[src/rtl/sfq_tx_pkg.sv]
// Shared types and default timing for the SFQ word transmitter.
// State encoding and helper used by sfq_word_tx and its phase counter.
package sfq_tx_pkg;

    typedef enum logic [2:0] {
        StIdle,
        StData,
        StSetup,
        StClk,
        StGap
    } tx_state_e;

    localparam int unsigned DefWidth    = 8;
    localparam int unsigned DefSetupCyc = 2;
    localparam int unsigned DefGapCyc   = 1;
    localparam int unsigned DefMsbFirst = 1;

    function automatic int unsigned max_u(input int unsigned a, input int unsigned b);
        return (a > b) ? a : b;
    endfunction

endpackage

[src/rtl/sfq_word_tx_if.sv]
// Parallel word handshake between conventional logic (master) and the SFQ transmitter (slave).
interface sfq_word_tx_if #(
    parameter int unsigned WIDTH = sfq_tx_pkg::DefWidth
);

    logic             in_valid;
    logic             in_ready;
    logic [WIDTH-1:0] in_data;

    modport master (
        output in_valid,
        output in_data,
        input  in_ready
    );

    modport slave (
        input  in_valid,
        input  in_data,
        output in_ready
    );

endinterface

[src/rtl/sfq_phase_cnt.sv]
// Loadable down-counter timing the SETUP and GAP phases; expired_o marks the phase's last cycle.
module sfq_phase_cnt #(
    parameter int unsigned CNT_W = 1
) (
    input  logic             clkin,
    input  logic             rst_n,
    input  logic             clear_i,
    input  logic             load_i,
    input  logic [CNT_W-1:0] load_val_i,
    input  logic             en_i,
    output logic             expired_o
);

    logic [CNT_W-1:0] cnt_q, cnt_d;

    always_comb begin
        cnt_d = cnt_q;
        if (clear_i) begin
            cnt_d = '0;
        end else if (load_i) begin
            cnt_d = load_val_i;
        end else if (en_i && (cnt_q != '0)) begin
            cnt_d = cnt_q - CNT_W'(1);
        end
    end

    always_ff @(posedge clkin or negedge rst_n) begin
        if (!rst_n) begin
            cnt_q <= '0;
        end else begin
            cnt_q <= cnt_d;
        end
    end

    assign expired_o = (cnt_q == '0);

endmodule

[src/rtl/sfq_word_tx.sv]
// Serialises handshaken words into SFQ data-pulse / clock-pulse strobes.
// Define SFQ_TX_PARITY_EN to append an even-parity bit after the data bits.
module sfq_word_tx
    import sfq_tx_pkg::*;
#(
    parameter int unsigned WIDTH     = DefWidth,
    parameter int unsigned SETUP_CYC = DefSetupCyc,
    parameter int unsigned GAP_CYC   = DefGapCyc,
    parameter int unsigned MSB_FIRST = DefMsbFirst
) (
    input  logic          clkin,
    input  logic          rst_n,
    sfq_word_tx_if.slave  in_if,
    input  logic          flush,
    output logic          data_pulse,
    output logic          clk_pulse,
    output logic          busy,
    output logic          tx_done
);

`ifdef SFQ_TX_PARITY_EN
    localparam int unsigned NBITS = WIDTH + 1;
`else
    localparam int unsigned NBITS = WIDTH;
`endif
    localparam int unsigned BitCntW = $clog2(NBITS + 1);
    localparam int unsigned PhW     = $clog2(max_u(SETUP_CYC, GAP_CYC) + 1);
    // Counter holds cycles remaining after the current one, so load length-1.
    localparam logic [PhW-1:0] SetupLoad = PhW'((SETUP_CYC > 1) ? SETUP_CYC - 2 : 0);
    localparam logic [PhW-1:0] GapLoad   = PhW'((GAP_CYC > 0) ? GAP_CYC - 1 : 0);

    tx_state_e          state_q, state_d;
    logic [NBITS-1:0]   shift_q, shift_d;
    logic [BitCntW-1:0] bit_cnt_q, bit_cnt_d;
    logic               data_pulse_q, clk_pulse_q, busy_q, tx_done_q, in_ready_q;
    logic               data_pulse_d, clk_pulse_d, busy_d, tx_done_d, in_ready_d;

    logic               ph_load, ph_en, ph_clear, ph_expired;
    logic [PhW-1:0]     ph_load_val;

    logic [WIDTH-1:0]   data_ord;
    logic [NBITS-1:0]   load_word;

    // The bit to send is always shift_q[NBITS-1]; bit order is fixed at load time.
    always_comb begin
        data_ord = in_if.in_data;
        if (MSB_FIRST == 0) begin
            for (int i = 0; i < int'(WIDTH); i++) begin
                data_ord[i] = in_if.in_data[WIDTH-1-i];
            end
        end
    end

`ifdef SFQ_TX_PARITY_EN
    assign load_word = {data_ord, ^in_if.in_data};
`else
    assign load_word = data_ord;
`endif

    always_comb begin
        state_d     = state_q;
        shift_d     = shift_q;
        bit_cnt_d   = bit_cnt_q;
        tx_done_d   = 1'b0;
        ph_load     = 1'b0;
        ph_load_val = '0;
        ph_en       = 1'b0;

        unique case (state_q)
            StIdle: begin
                if (in_if.in_valid && in_ready_q) begin
                    shift_d   = load_word;
                    bit_cnt_d = BitCntW'(NBITS);
                    state_d   = StData;
                end
            end
            StData: begin
                if (SETUP_CYC > 1) begin
                    state_d     = StSetup;
                    ph_load     = 1'b1;
                    ph_load_val = SetupLoad;
                end else begin
                    state_d = StClk;
                end
            end
            StSetup: begin
                if (ph_expired) begin
                    state_d = StClk;
                end else begin
                    ph_en = 1'b1;
                end
            end
            StClk: begin
                shift_d   = shift_q << 1;
                bit_cnt_d = bit_cnt_q - BitCntW'(1);
                if (GAP_CYC > 0) begin
                    state_d     = StGap;
                    ph_load     = 1'b1;
                    ph_load_val = GapLoad;
                end else if (bit_cnt_q == BitCntW'(1)) begin
                    state_d   = StIdle;
                    tx_done_d = 1'b1;
                end else begin
                    state_d = StData;
                end
            end
            StGap: begin
                if (!ph_expired) begin
                    ph_en = 1'b1;
                end else if (bit_cnt_q == '0) begin
                    state_d   = StIdle;
                    tx_done_d = 1'b1;
                end else begin
                    state_d = StData;
                end
            end
            default: state_d = StIdle;
        endcase

        if (flush && (state_q != StIdle)) begin
            state_d   = StIdle;
            shift_d   = '0;
            bit_cnt_d = '0;
            tx_done_d = 1'b0;
            ph_load   = 1'b0;
            ph_en     = 1'b0;
        end

        // Outputs are registered from the next state so they line up with it.
        data_pulse_d = (state_d == StData) && shift_d[NBITS-1];
        clk_pulse_d  = (state_d == StClk);
        busy_d       = (state_d != StIdle);
        in_ready_d   = (state_d == StIdle);
    end

    assign ph_clear = flush && (state_q != StIdle);

    sfq_phase_cnt #(
        .CNT_W (PhW)
    ) u_phase_cnt (
        .clkin      (clkin),
        .rst_n      (rst_n),
        .clear_i    (ph_clear),
        .load_i     (ph_load),
        .load_val_i (ph_load_val),
        .en_i       (ph_en),
        .expired_o  (ph_expired)
    );

    always_ff @(posedge clkin or negedge rst_n) begin
        if (!rst_n) begin
            state_q      <= StIdle;
            shift_q      <= '0;
            bit_cnt_q    <= '0;
            data_pulse_q <= 1'b0;
            clk_pulse_q  <= 1'b0;
            busy_q       <= 1'b0;
            tx_done_q    <= 1'b0;
            in_ready_q   <= 1'b0;
        end else begin
            state_q      <= state_d;
            shift_q      <= shift_d;
            bit_cnt_q    <= bit_cnt_d;
            data_pulse_q <= data_pulse_d;
            clk_pulse_q  <= clk_pulse_d;
            busy_q       <= busy_d;
            tx_done_q    <= tx_done_d;
            in_ready_q   <= in_ready_d;
        end
    end

    assign data_pulse     = data_pulse_q;
    assign clk_pulse      = clk_pulse_q;
    assign busy           = busy_q;
    assign tx_done        = tx_done_q;
    assign in_if.in_ready = in_ready_q;

endmodule

[src/flat_wrapper.sv]
// flat-port wrapper written by rule: the top's interface ports become plain ports
module sfq_word_tx_flat import sfq_tx_pkg::*;
#(
    parameter int unsigned WIDTH     = DefWidth,
    parameter int unsigned SETUP_CYC = DefSetupCyc,
    parameter int unsigned GAP_CYC   = DefGapCyc,
    parameter int unsigned MSB_FIRST = DefMsbFirst
)
  (clkin, rst_n, flush, data_pulse, clk_pulse, busy, tx_done, in_if_in_valid, in_if_in_data, in_if_in_ready);
  sfq_word_tx_if #(.WIDTH(WIDTH)) in_if_i ();
  input  logic clkin;
  input  logic rst_n;
  input  logic flush;
  output logic data_pulse;
  output logic clk_pulse;
  output logic busy;
  output logic tx_done;
  input wire logic [$bits(in_if_i.in_valid)-1:0] in_if_in_valid;
  input wire logic [$bits(in_if_i.in_data)-1:0] in_if_in_data;
  output wire logic [$bits(in_if_i.in_ready)-1:0] in_if_in_ready;
  assign in_if_i.in_valid = in_if_in_valid;
  assign in_if_i.in_data = in_if_in_data;
  assign in_if_in_ready = in_if_i.in_ready;
  sfq_word_tx #(.WIDTH(WIDTH), .SETUP_CYC(SETUP_CYC), .GAP_CYC(GAP_CYC), .MSB_FIRST(MSB_FIRST)) u_core (.clkin(clkin), .rst_n(rst_n), .in_if(in_if_i), .flush(flush), .data_pulse(data_pulse), .clk_pulse(clk_pulse), .busy(busy), .tx_done(tx_done));
endmodule
[config.mk]
export PLATFORM = ihp-sg13g2
export DESIGN_NAME = sfq_word_tx_flat
export DESIGN_NICKNAME = d
export VERILOG_FILES = /design/src/rtl/sfq_tx_pkg.sv /design/src/rtl/sfq_word_tx_if.sv /design/src/rtl/sfq_phase_cnt.sv /design/src/rtl/sfq_word_tx.sv /design/src/flat_wrapper.sv
export SDC_FILE = /design/constraint.sdc
export NUM_CORES = 1
export LEC_CHECK = 0
export BUFFER_PORTS_ARGS = -buffer_cell sg13g2_buf_4
export CAP_MARGIN = 20
export CORE_MARGIN = 20
export CORE_UTILIZATION = 52
export CTS_BUF_LIST = sg13g2_buf_8
export DETAILED_ROUTE_END_ITERATION = 6
export HOLD_SLACK_MARGIN = 0.15
export PLACE_DENSITY = 0.87
export SYNTH_ARGS = -nofsm -noshare
export SYNTH_HDL_FRONTEND = slang
export SYNTH_SLANG_ARGS = --single-unit
[constraint.sdc]
create_clock -name clkin -period 0.98 [get_ports clkin]
set_input_delay 0.049 -clock clkin [delete_from_list [all_inputs] [get_ports clkin]]
set_output_delay 0.049 -clock clkin [all_outputs]
set_load 0.02 [all_outputs]
==> impl_metrics.csv, run 1 <==
group,metric,value,unit
power_and_ir_drop,flop_pwr_share,0.494,
detailed_routing,iteration_count_of_the_initial_detailed_routing_pass,4,
worst_setup_path,timing.critical_path.cells,"nor3_2 > a22oi_1 > buf_1 > a221oi_1 > nor4_2",
clock_tree,root_buffer,"sg13g2_buf_8",
timing,fin_ws,-75.5,ps
worst_setup_path,worst-path-buf-inv,1,
placed_design,dp_cells,140,
detailed_routing,ant_nets,0,
finish,final_net_count,182,
finish,final_layout_size_suffix_gt1_frac,0.253,
power_and_ir_drop,sw_frac_of_total,0.270,
worst_setup_path,terminus_of_the_critical_flop_to_flop_path,"u_core.data_pulse$_DFF_PN0_",
placed_design,input_output_buffers,16,
timing,final_setup_viols,10,
worst_setup_path,start_kind,"flop",
die,top_level_ports,17,
timing,grt_setup_unrepaired,"yes",
synthesis,synthDistinctLibCells,32,
worst_hold_path,worstHoldPathCells,3,
power_and_ir_drop,p_leak,0.0736,uW
global_routing,grt_overflow,0,
worst_setup_path,worstPathRequired,1000,ps
synthesis,synth_comb_area_leader,"simple AND/OR/NAND/NOR gates",
detailed_routing,metal3RoutedLength,1690,microns
detailed_routing,drt_first_iter_violations,75,
clock_tree,cts_buffer_depth,2,
worst_setup_path,critical_path_arrival,1070,ps
synthesis,synth_mux_area_frac,0.00903,
finish,syn2layout_area_growth,36.6,%
detailed_routing,dr_wl_metal4,174,microns
synthesis,synth.yosys.seq_area_share,0.536,
worst_setup_path,timing.rr.start,"u_core.state_q[2]$_DFF_PN0_",
finish,fin_cells,170,
global_routing,grt_pass1_wl,6150,microns
timing,worst_pin_slew,222,ps
placed_design,place_congestion,0.468,
power_and_ir_drop,p_switching,984,uW
die,core-area,3510,sq um
synthesis,synth_xor_area_frac,0.0144,
timing,max_fanout_violation_count,0,
global_routing,number_of_antenna_violations_at_the_first_check_in_global_routing,0,
timing,timing.slew.headroom,0.912,
placed_design,post-dp-hpwl,2890,microns
detailed_routing,top_layer,"Metal5",
worst_setup_path,setup.worst_path.end_class,"flop",
synthesis,synth_flop_cell,"sg13g2_dfrbpq_1",
clock_tree,cts_buffers,5,
power_and_ir_drop,share_comb_of_total_power,0.342,
worst_setup_path,worst_path_maximum_fanout,5,
status,outcome,"finished with violations",
detailed_routing,route.final.wire_length,4300,microns
power_and_ir_drop,power.clock.fraction,0.163,
global_routing,grt_overall_usage,0.0537,
power_and_ir_drop,worst_ir_drop_vdd,14.4,mV
global_routing,grt_start_max_net_pins,9,
global_routing,vias_in_the_first_global_route,992,
worst_setup_path,crit_path_max_delay_cell_type,"sg13g2_nor3_2",
clock_tree,clk_transition_reported_paths,30,ps
timing,hold_viol_final,0,
power_and_ir_drop,power.density,1330,nW/um^2
synthesis,yosys_warnings,1,
timing,min_period,1060,ps
finish,final_cell_mix,"sg13g2_buf_1 (22), sg13g2_dfrbpq_1 (19), sg13g2_buf_4 (17)",
timing,fin_crit_sh,1.08,
power_and_ir_drop,p_int,2670,uW
worst_setup_path,timing.setup.critical_path_class,"reg -> reg",
detailed_routing,wire_per_inst,25.3,microns
synthesis,syn-num-nets,126,
finish,layout_commonest_cell,"sg13g2_buf_1",
die,nWellTaps,0,
worst_hold_path,hold_start,"in_if_in_data[7]",
detailed_routing,detailroute.via_count,1049,
clock_tree,cts_htree_levels,2,
status,failed_checks,"setup timing",
timing,holdWs,184,ps
worst_setup_path,critical-path-max-stage-delay,210,ps
synthesis,synth_simple_gate_area_share,0.240,
die,num_rows,15,
worst_setup_path,ff2ff_setup_slack,-80,ps
detailed_routing,remaining_drc_errors,0,
clock_tree,cts_tree,"done",
timing,final.setup.tns,-327,ps
timing,finClkSkew,1.18,ps
worst_hold_path,hold_end,"u_core.shift_q[7]$_DFF_PN0_",
timing,final-max-slew-violation-count,0,
detailed_routing,detail_route.vias_per_cell,6.17,
die,die_h,102,microns
synthesis,syn-mean-instance-area,17.6,sq um
synthesis,yosys_register_bits,22,
worst_setup_path,reg2reg_depth,5,
worst_hold_path,hold_path.class,"in -> reg",
die,dieWidth,102,microns
synthesis,synth_area,2010,sq um
clock_tree,worstSkewPairLatency,140,ps
synthesis,synthCells,114,
job,cap_viol_max_count,0,
die,die_area,10400,sq um
detailed_routing,wl_metal2,2430,microns
synthesis,post_synthesis_compound_gate_area_fraction,0.151,
worst_setup_path,worst_path_dominant_cell_family,"compound AO/OA/AOI/OAI gates",
power_and_ir_drop,design_power_total,3650,uW
die,initial_utilization,0.573,
finish,n_antenna_cell,0,
clock_tree,tritoncts_num_sinks,22,
timing,achievable-frequency,947,MHz
worst reg2reg max path, stage by stage (launching register included):
cell	delay (ps)
sg13g2_dfrbpq_2	200
sg13g2_nor3_2	210
sg13g2_a22oi_1	150
sg13g2_buf_1	120
sg13g2_a221oi_1	200
sg13g2_nor4_2	60
layout make-up:
class	count	area, sq um
Fill cell	129	766
Clock buffer	5	118
Inverter	3	16.3
Timing Repair Buffer	56	655
Clock inverter	2	10.9
Sequential cell	22	1080
Multi-Input combinational cell	82	862
state kept, by name (all words and copies together) (netlist names):
signal and cells:
u_core.data_pulse 1, u_core.tx_done 1, u_core.state_q 3, u_core.in_if.in_ready 1, u_core.bit_cnt_q 4, u_core.u_phase_cnt.cnt_q 2
u_core.clk_pulse 1, u_core.shift_q 8, u_core.busy 1
worst max path at each step:
| stage | depth (start not counted) | startpoint | end | slack [ps] |
|---|---|---|---|---|
| final | 5 | u_core.state_q[2]$_DFF_PN0_ | u_core.data_pulse$_DFF_PN0_ | -80 |
| after detailed placement | 4 | u_core.state_q[1]$_DFF_PN0_ | u_core.bit_cnt_q[1]$_DFFE_PN0P_ | -30 |
| after floorplan | 5 | u_core.state_q[1]$_DFF_PN0_ | u_core.data_pulse$_DFF_PN0_ | 60 |
| after CTS | 4 | u_core.state_q[0]$_DFF_PN0_ | u_core.data_pulse$_DFF_PN0_ | 1 |
| after global routing | 5 | u_core.state_q[2]$_DFF_PN0_ | u_core.data_pulse$_DFF_PN0_ | -110 |
| after global placement | 4 | u_core.state_q[1]$_DFF_PN0_ | u_core.data_pulse$_DFF_PN0_ | 30 |
timing repair:
item                                    4_1_cts  5_1_grt
endpoints found under the setup margin        9       18
hold endpoints to repair                     17        0
hold buffers                                  9        0
pin swaps                                     1       13
gates cloned                                  0        0
setup buffers                                 2       12
gates resized for setup                       3       10
metrics by stage:
step                       util  setup slack [ps]  area, sq um
final                     0.782             -75.5         2750
after global routing      0.782              -114         2750
after CTS                 0.742              1.01         2610
after detailed placement  0.656             -27.6         2300
after global placement    0.656              27.1         2300
after floorplan               -              58.2         2010
power groups by stage:
stage | Sequential (uW) | Clock [uW] | Combinational (uW)
final | 1800 | 596 | 1250
after global routing | 1820 | 638 | 1360
after CTS | 1810 | 604 | 1030
after detailed placement | 1820 | 0 | 987
after global placement | 1800 | 0 | 938
after floorplan | 1830 | 0 | 646
kinds of logic after synthesis:
| group | Yosys count |
|---|---|
| buf+inv | 10 |
| flops | 22 |
| simple gates | 50 |
| xor+xnor | 2 |
| compound gates | 29 |
| mux | 1 |
synthesized netlist by cell type (2+ instances only):
cell type / number / area share
sg13g2_o21ai_1: 4 / 0.018
sg13g2_nand3b_1: 3 / 0.019
sg13g2_nor3_1: 7 / 0.032
sg13g2_nor2b_1: 4 / 0.018
sg13g2_nor2_1: 5 / 0.018
sg13g2_buf_1: 3 / 0.011
sg13g2_nand3_1: 4 / 0.018
sg13g2_or2_1: 2 / 0.0090
sg13g2_a21o_1: 5 / 0.032
sg13g2_a22oi_1: 9 / 0.049
sg13g2_and2_1: 5 / 0.023
sg13g2_dfrbpq_1: 22 / 0.54
sg13g2_nand2b_1: 3 / 0.014
sg13g2_buf_4: 2 / 0.014
sg13g2_nand2_1: 8 / 0.029
sg13g2_inv_1: 3 / 0.0081
sg13g2_a21oi_1: 10 / 0.045
routing by layer:
layer,vias to the layer above,track usage
Metal1,533,-
Metal2,474,0.144
Metal3,40,0.0793
Metal4,2,0
Metal5,-,0
Power figures use the tool's default switching activity.
==> run 2, diff against run 1 <==
BUFFER_PORTS_ARGS = -buffer_cell sg13g2_buf_2   (was -buffer_cell sg13g2_buf_4)
==> run 2 against run 1 <==
  * The run still ends with setup timing unresolved
  * Clock power increased by 2%
  * Register-to-register slack improved by 60 ps
  * Fmax increased by 6.2%
  * Global-route usage decreased by 0.27 points
  * Final area decreased by 4.2%
  * Sequential power about the same
  * Critical path type unchanged
  * Critical endpoint is now u_core.bit_cnt_q[2]$_DFFE_PN0P_
  * Largest power group unchanged
  * Highest routed layer is now Metal4
==> impl_metrics.csv, run 2 (synthesized netlist as in run 1, its figures left out) <==
group,metric,value,unit
worst_setup_path,ff2ff_setup_slack,-10,ps
timing,grt_setup_unrepaired,"yes",
power_and_ir_drop,share_comb_of_total_power,0.327,
detailed_routing,detailroute.via_count,1077,
die,dieWidth,102,microns
finish,ff_latch_area,1080,sq um
worst_setup_path,start_kind,"flop",
power_and_ir_drop,sw_frac_of_total,0.277,
timing,min_period,993,ps
worst_setup_path,timing.setup.critical_path_class,"reg -> reg",
finish,layout_commonest_cell,"sg13g2_buf_2",
timing,achievable-frequency,1010,MHz
timing,final-max-slew-violation-count,0,
placed_design,post-dp-hpwl,2680,microns
finish,largest_register_ff_count,8,
timing,fin_ws,-13.5,ps
timing,final.setup.tns,-14.3,ps
power_and_ir_drop,p_leak,0.0793,uW
clock_tree,cts_buffer_depth,2,
timing,final_setup_viols,2,
power_and_ir_drop,p_switching,994,uW
status,outcome,"finished with violations",
finish,syn2layout_area_growth,30.8,%
die,core-area,3510,sq um
global_routing,vias_in_the_first_global_route,942,
die,initial_utilization,0.573,
power_and_ir_drop,worst_ir_drop_vdd,24.8,mV
placed_design,preCtsSetupSlack,-33.4,ps
detailed_routing,detail_route.vias_per_cell,6.45,
placed_design,input_output_buffers,16,
timing,finClkSkew,3.01,ps
placed_design,detailed_place.area,2200,sq um
timing,worst_pin_slew,217,ps
timing,holdWs,186,ps
detailed_routing,wire_per_inst,25.2,microns
worst_setup_path,worstPathRequired,1000,ps
global_routing,number_of_antenna_violations_at_the_first_check_in_global_routing,0,
power_and_ir_drop,p_int,2590,uW
clock_tree,cts_buffers,5,
job,cap_viol_max_count,0,
worst_setup_path,worst_path_maximum_fanout,6,
finish,largest-register,"u_core.shift_q",
global_routing,grt_pass1_wl,5930,microns
power_and_ir_drop,flop_pwr_share,0.505,
status,failed_checks,"setup timing",
finish,final_design_area_no_fill,2630,sq um
clock_tree,cts_tree,"done",
die,die_h,102,microns
die,nWellTaps,0,
clock_tree,worstSkewPairLatency,140,ps
power_and_ir_drop,power.density,1360,nW/um^2
detailed_routing,ant_nets,0,
worst_hold_path,hold_path.class,"in -> reg",
die,num_rows,15,
die,top_level_ports,17,
placed_design,dp_cells,140,
power_and_ir_drop,power.clock.fraction,0.169,
finish,n_antenna_cell,0,
detailed_routing,route.final.wire_length,4210,microns
finish,final_net_count,179,
finish,fin_cells,167,
timing,max_fanout_violation_count,0,
die,die_area,10400,sq um
finish,layout.filler_cells,131,
worst_setup_path,critical_path_arrival,1010,ps
clock_tree,cts_htree_levels,2,
finish,multi_input_area,876,sq um
global_routing,grt_overall_usage,0.0510,
global_routing,grt_overflow,0,
clock_tree,clk_transition_reported_paths,30,ps
clock_tree,root_buffer,"sg13g2_buf_8",
finish,final_cell_mix,"sg13g2_buf_2 (23), sg13g2_buf_1 (19), sg13g2_dfrbpq_1 (19)",
clock_tree,tritoncts_num_sinks,22,
timing,timing.slew.headroom,0.913,
detailed_routing,remaining_drc_errors,0,
timing,fin_crit_sh,1.01,
detailed_routing,drt_first_iter_violations,156,
timing,hold_viol_final,0,
finish,final_layout_size_suffix_gt1_frac,0.269,
global_routing,grt_start_max_net_pins,9,
detailed_routing,iteration_count_of_the_initial_detailed_routing_pass,4,
placed_design,place_congestion,0.476,
worst_setup_path,setup.worst_path.end_class,"flop",
finish,reg_top3,"u_core.shift_q (8), u_core.bit_cnt_q (4), u_core.state_q (3)",
[run 2: layer usage]
layer   vias to the layer above  track usage  routed length, microns
Metal1                      532            -                       -
Metal2                      483        0.138                    2300
Metal3                       62       0.0732                    1580
Metal4                        0      0.00184                     331
Metal5                        -            0                       0
[run 2: worst max-delay path, cell delays in order (launching register included)]
cell	delay [ps]
sg13g2_dfrbpq_2	210
sg13g2_buf_1	110
sg13g2_nand3b_1	140
sg13g2_buf_2	130
sg13g2_buf_1	80
sg13g2_nor3_1	110
sg13g2_a21o_1	100
[run 2: area by class of cell]
class                      count  share of cell area
multi-input combinational     82               0.333
clock buffer                   5              0.0449
clock inverter                 2             0.00414
sequential                    22               0.412
inverter                       3             0.00621
timing repair buffer          53               0.199
[run 2: path summary, 6_finish.rpt]
check                                                             start                                       to  depth (start not counted)
worst max-delay path                        u_core.state_q[2]$_DFF_PN0_          u_core.bit_cnt_q[2]$_DFFE_PN0P_                          6
worst max register to register              u_core.state_q[2]$_DFF_PN0_          u_core.bit_cnt_q[2]$_DFFE_PN0P_                          6
worst min-delay path                                   in_if_in_data[7]              u_core.shift_q[7]$_DFF_PN0_                          3
max in group asynchronous                                         rst_n               u_core.clk_pulse$_DFF_PN0_                          3
min in group asynchronous                                         rst_n            u_core.shift_q[2]$_DFFE_PN0P_                          2
worst min register to register  u_core.u_phase_cnt.cnt_q[1]$_DFFE_PN0P_  u_core.u_phase_cnt.cnt_q[1]$_DFFE_PN0P_                          1
[run 2: metrics by stage]
stage | util | power [uW]
6_report | 0.749 | 3580
5_1_grt | 0.749 | 3740
4_1_cts | 0.712 | 3380
3_5_place_dp | 0.626 | 2730
3_3_place_gp | 0.626 | 2680
2_1_floorplan | - | 2470
[run 2: timing repair]
item | in CTS | in global routing
hold buffers | 10 | 0
gates resized for setup | 2 | 16
pin swaps | 0 | 5
hold endpoints to repair | 12 | 0
setup buffers | 0 | 10
gates cloned | 0 | 0
setup endpoints to repair | 4 | 16
[run 2: power by group through the flow]
stage | Combinational, uW | Sequential (uW) | Clock, uW
floorplan | 646 | 1830 | 0
finish | 1170 | 1810 | 605
global route | 1270 | 1830 | 643
detailed placement | 921 | 1810 | 0
global placement | 882 | 1800 | 0
CTS | 969 | 1800 | 610
==> run 3, diff against run 2 <==
CORE_AREA = 20 20 83 86   (was unset)
CORE_MARGIN = unset   (was 20)
CORE_UTILIZATION = unset   (was 52)
DIE_AREA = 0 0 103 106   (was unset)
PLACE_DENSITY = 0.84   (was 0.87)
clock period = 1.2 ns   (was 0.98 ns; I/O delays follow)
==> run 3 against run 2 <==
  * The flow now finishes without violations
  * Setup slack improved by 120 ps
  * Sequential share of layout area is 4.2 points higher
  * Die area rose by 4.6%
==> impl_metrics.csv, run 3 (synthesized netlist as in run 1, its figures left out) <==
group,metric,value,unit
finish,n_antenna_cell,0,
clock_tree,cts_buffer_depth,2,
detailed_routing,remaining_drc_errors,0,
finish,final_net_count,157,
clock_tree,postCtsSetupBuffers,0,
detailed_routing,detail_route.vias_per_cell,6.41,
global_routing,grt_pass1_wl,5480,microns
timing,fin_crit_sh,0.913,
global_routing,number_of_antenna_violations_at_the_first_check_in_global_routing,0,
worst_setup_path,crit_path_max_delay_cell_type,"sg13g2_dfrbpq_1",
finish,reg_top3,"u_core.shift_q (8), u_core.bit_cnt_q (4), u_core.state_q (3)",
power_and_ir_drop,design_power_total,2690,uW
timing,final-max-slew-violation-count,0,
power_and_ir_drop,p_leak,0.105,uW
worst_setup_path,critical_path_arrival,1110,ps
finish,utilization,0.629,
finish,largest_register_ff_count,8,
placed_design,dp_cells,131,
clock_tree,worstSkewPairLatency,140,ps
finish,largest-register,"u_core.shift_q",
finish,fin_cells,145,
timing,grt_setup_unrepaired,"no",
timing,final.setup.tns,0,ps
detailed_routing,detailroute.via_count,930,
finish,layout_commonest_cell,"sg13g2_dfrbpq_1",
timing,final_setup_viols,0,
timing,hold_viol_final,0,
timing,timing.slew.headroom,0.866,
die,die_h,106,microns
detailed_routing,ant_nets,0,
detailed_routing,iteration_count_of_the_initial_detailed_routing_pass,4,
clock_tree,cts_htree_levels,2,
detailed_routing,route.final.wire_length,3400,microns
worst_setup_path,worstPathRequired,1220,ps
die,initial_utilization,0.533,
die,die_area,10900,sq um
clock_tree,root_buffer,"sg13g2_buf_8",
worst_setup_path,worst_path_maximum_fanout,8,
finish,syn2layout_area_growth,18.1,%
finish,multi_input_area,833,sq um
worst_setup_path,start_kind,"flop",
timing,fin_ws,104,ps
power_and_ir_drop,power.density,1130,nW/um^2
clock_tree,cts_buffers,5,
placed_design,place_congestion,0.473,
die,num_rows,16,
timing,max_fanout_violation_count,0,
clock_tree,cts_tree,"done",
clock_tree,tritoncts_num_sinks,22,
global_routing,grt_overall_usage,0.0470,
global_routing,grt_start_max_net_pins,9,
global_routing,vias_in_the_first_global_route,908,
placed_design,input_output_buffers,16,
die,core-area,3770,sq um
timing,finClkSkew,1.94,ps
worst_setup_path,timing.setup.critical_path_class,"reg -> reg",
global_routing,grt_overflow,0,
detailed_routing,wire_per_inst,23.4,microns
timing,worst_pin_slew,335,ps
timing,achievable-frequency,913,MHz
placed_design,post-dp-hpwl,2540,microns
clock_tree,cts.hold.buffers_added,7,
finish,ff_latch_area,1080,sq um
clock_tree,cts_repair_resize_count,0,
worst_hold_path,hold_path.class,"in -> async",
status,outcome,"completed",
finish,final_cell_mix,"sg13g2_dfrbpq_1 (22), sg13g2_buf_2 (16), sg13g2_a21oi_1 (10)",
worst_setup_path,setup.worst_path.end_class,"flop",
worst_setup_path,timing.critical_path.cells,"nor3_2 > and2_1 > buf_1 > a22oi_1 > a21oi_1",
job,cap_viol_max_count,0,
finish,layout.filler_cells,177,
die,top_level_ports,17,
worst_setup_path,critical-path-max-stage-delay,240,ps
placed_design,preCtsSetupSlack,144,ps
finish,final_layout_size_suffix_gt1_frac,0.172,
die,dieWidth,103,microns
detailed_routing,drt_first_iter_violations,79,
clock_tree,clk_transition_reported_paths,30,ps
die,nWellTaps,0,
timing,min_period,1100,ps
power_and_ir_drop,worst_ir_drop_vdd,8.62,mV
==> run 3: cell count changes in the layout (fill, tap and decap cells not counted), sizes merged <==
cell / change
buf: -19
dlygate4sd3: -3
==> run 3: layer usage <==
metal   vias to the layer above  track usage  wire length, microns  part of all wire
Metal1                      486            -                     -                 -
Metal2                      401        0.132                  1810              0.53
Metal3                       43       0.0662                  1380              0.41
Metal4                        0            0                   209             0.061
Metal5                        -            0                     0                 0
==> run 3: path summary, 6_finish.rpt <==
| path | start | endpoint | cells after the start | slack (ps) |
|---|---|---|---|---|
| max | u_core.state_q[2]$_DFF_PN0_ | u_core.shift_q[1]$_DFFE_PN0P_ | 5 | 100 |
| min reg2reg | u_core.shift_q[2]$_DFFE_PN0P_ | u_core.shift_q[2]$_DFFE_PN0P_ | 2 | 300 |
| max in group asynchronous | rst_n | u_core.u_phase_cnt.cnt_q[1]$_DFFE_PN0P_ | 2 | 740 |
| max reg2reg | u_core.state_q[2]$_DFF_PN0_ | u_core.shift_q[1]$_DFFE_PN0P_ | 5 | 100 |
| min | rst_n | u_core.shift_q[3]$_DFFE_PN0P_ | 1 | 170 |
| min in group clkin | in_if_in_data[1] | u_core.shift_q[1]$_DFFE_PN0P_ | 3 | 170 |
==> run 3: critical path: cells and delay by family (launching register included) <==
kind,cells,cell delay (ps)
buffers and inverters,1,190
flip-flops,1,240
AO/OA/AOI/OAI,2,190
AND/OR/NAND/NOR,2,340
==> run 3: cell type report <==
type                            instances  share of cell area
Sequential cell                        22               0.454
Clock inverter                          2             0.00459
Multi-Input combinational cell         82               0.351
Timing Repair Buffer                   31               0.134
Clock buffer                            5              0.0497
Inverter                                3             0.00688
==> run 3: metrics by stage <==
stage,cell area [sq um],hold slack (ps)
global placement,2130,221
detailed placement,2130,229
CTS,2370,165
finish,2370,165
floorplan,2010,156
global route,2370,167
==> run 3: where the power goes <==
group / internal [uW] / total [uW] / switching, uW
logic: 313 / 712 / 399
clock network: 312 / 491 / 179
registers: 1370 / 1480 / 114
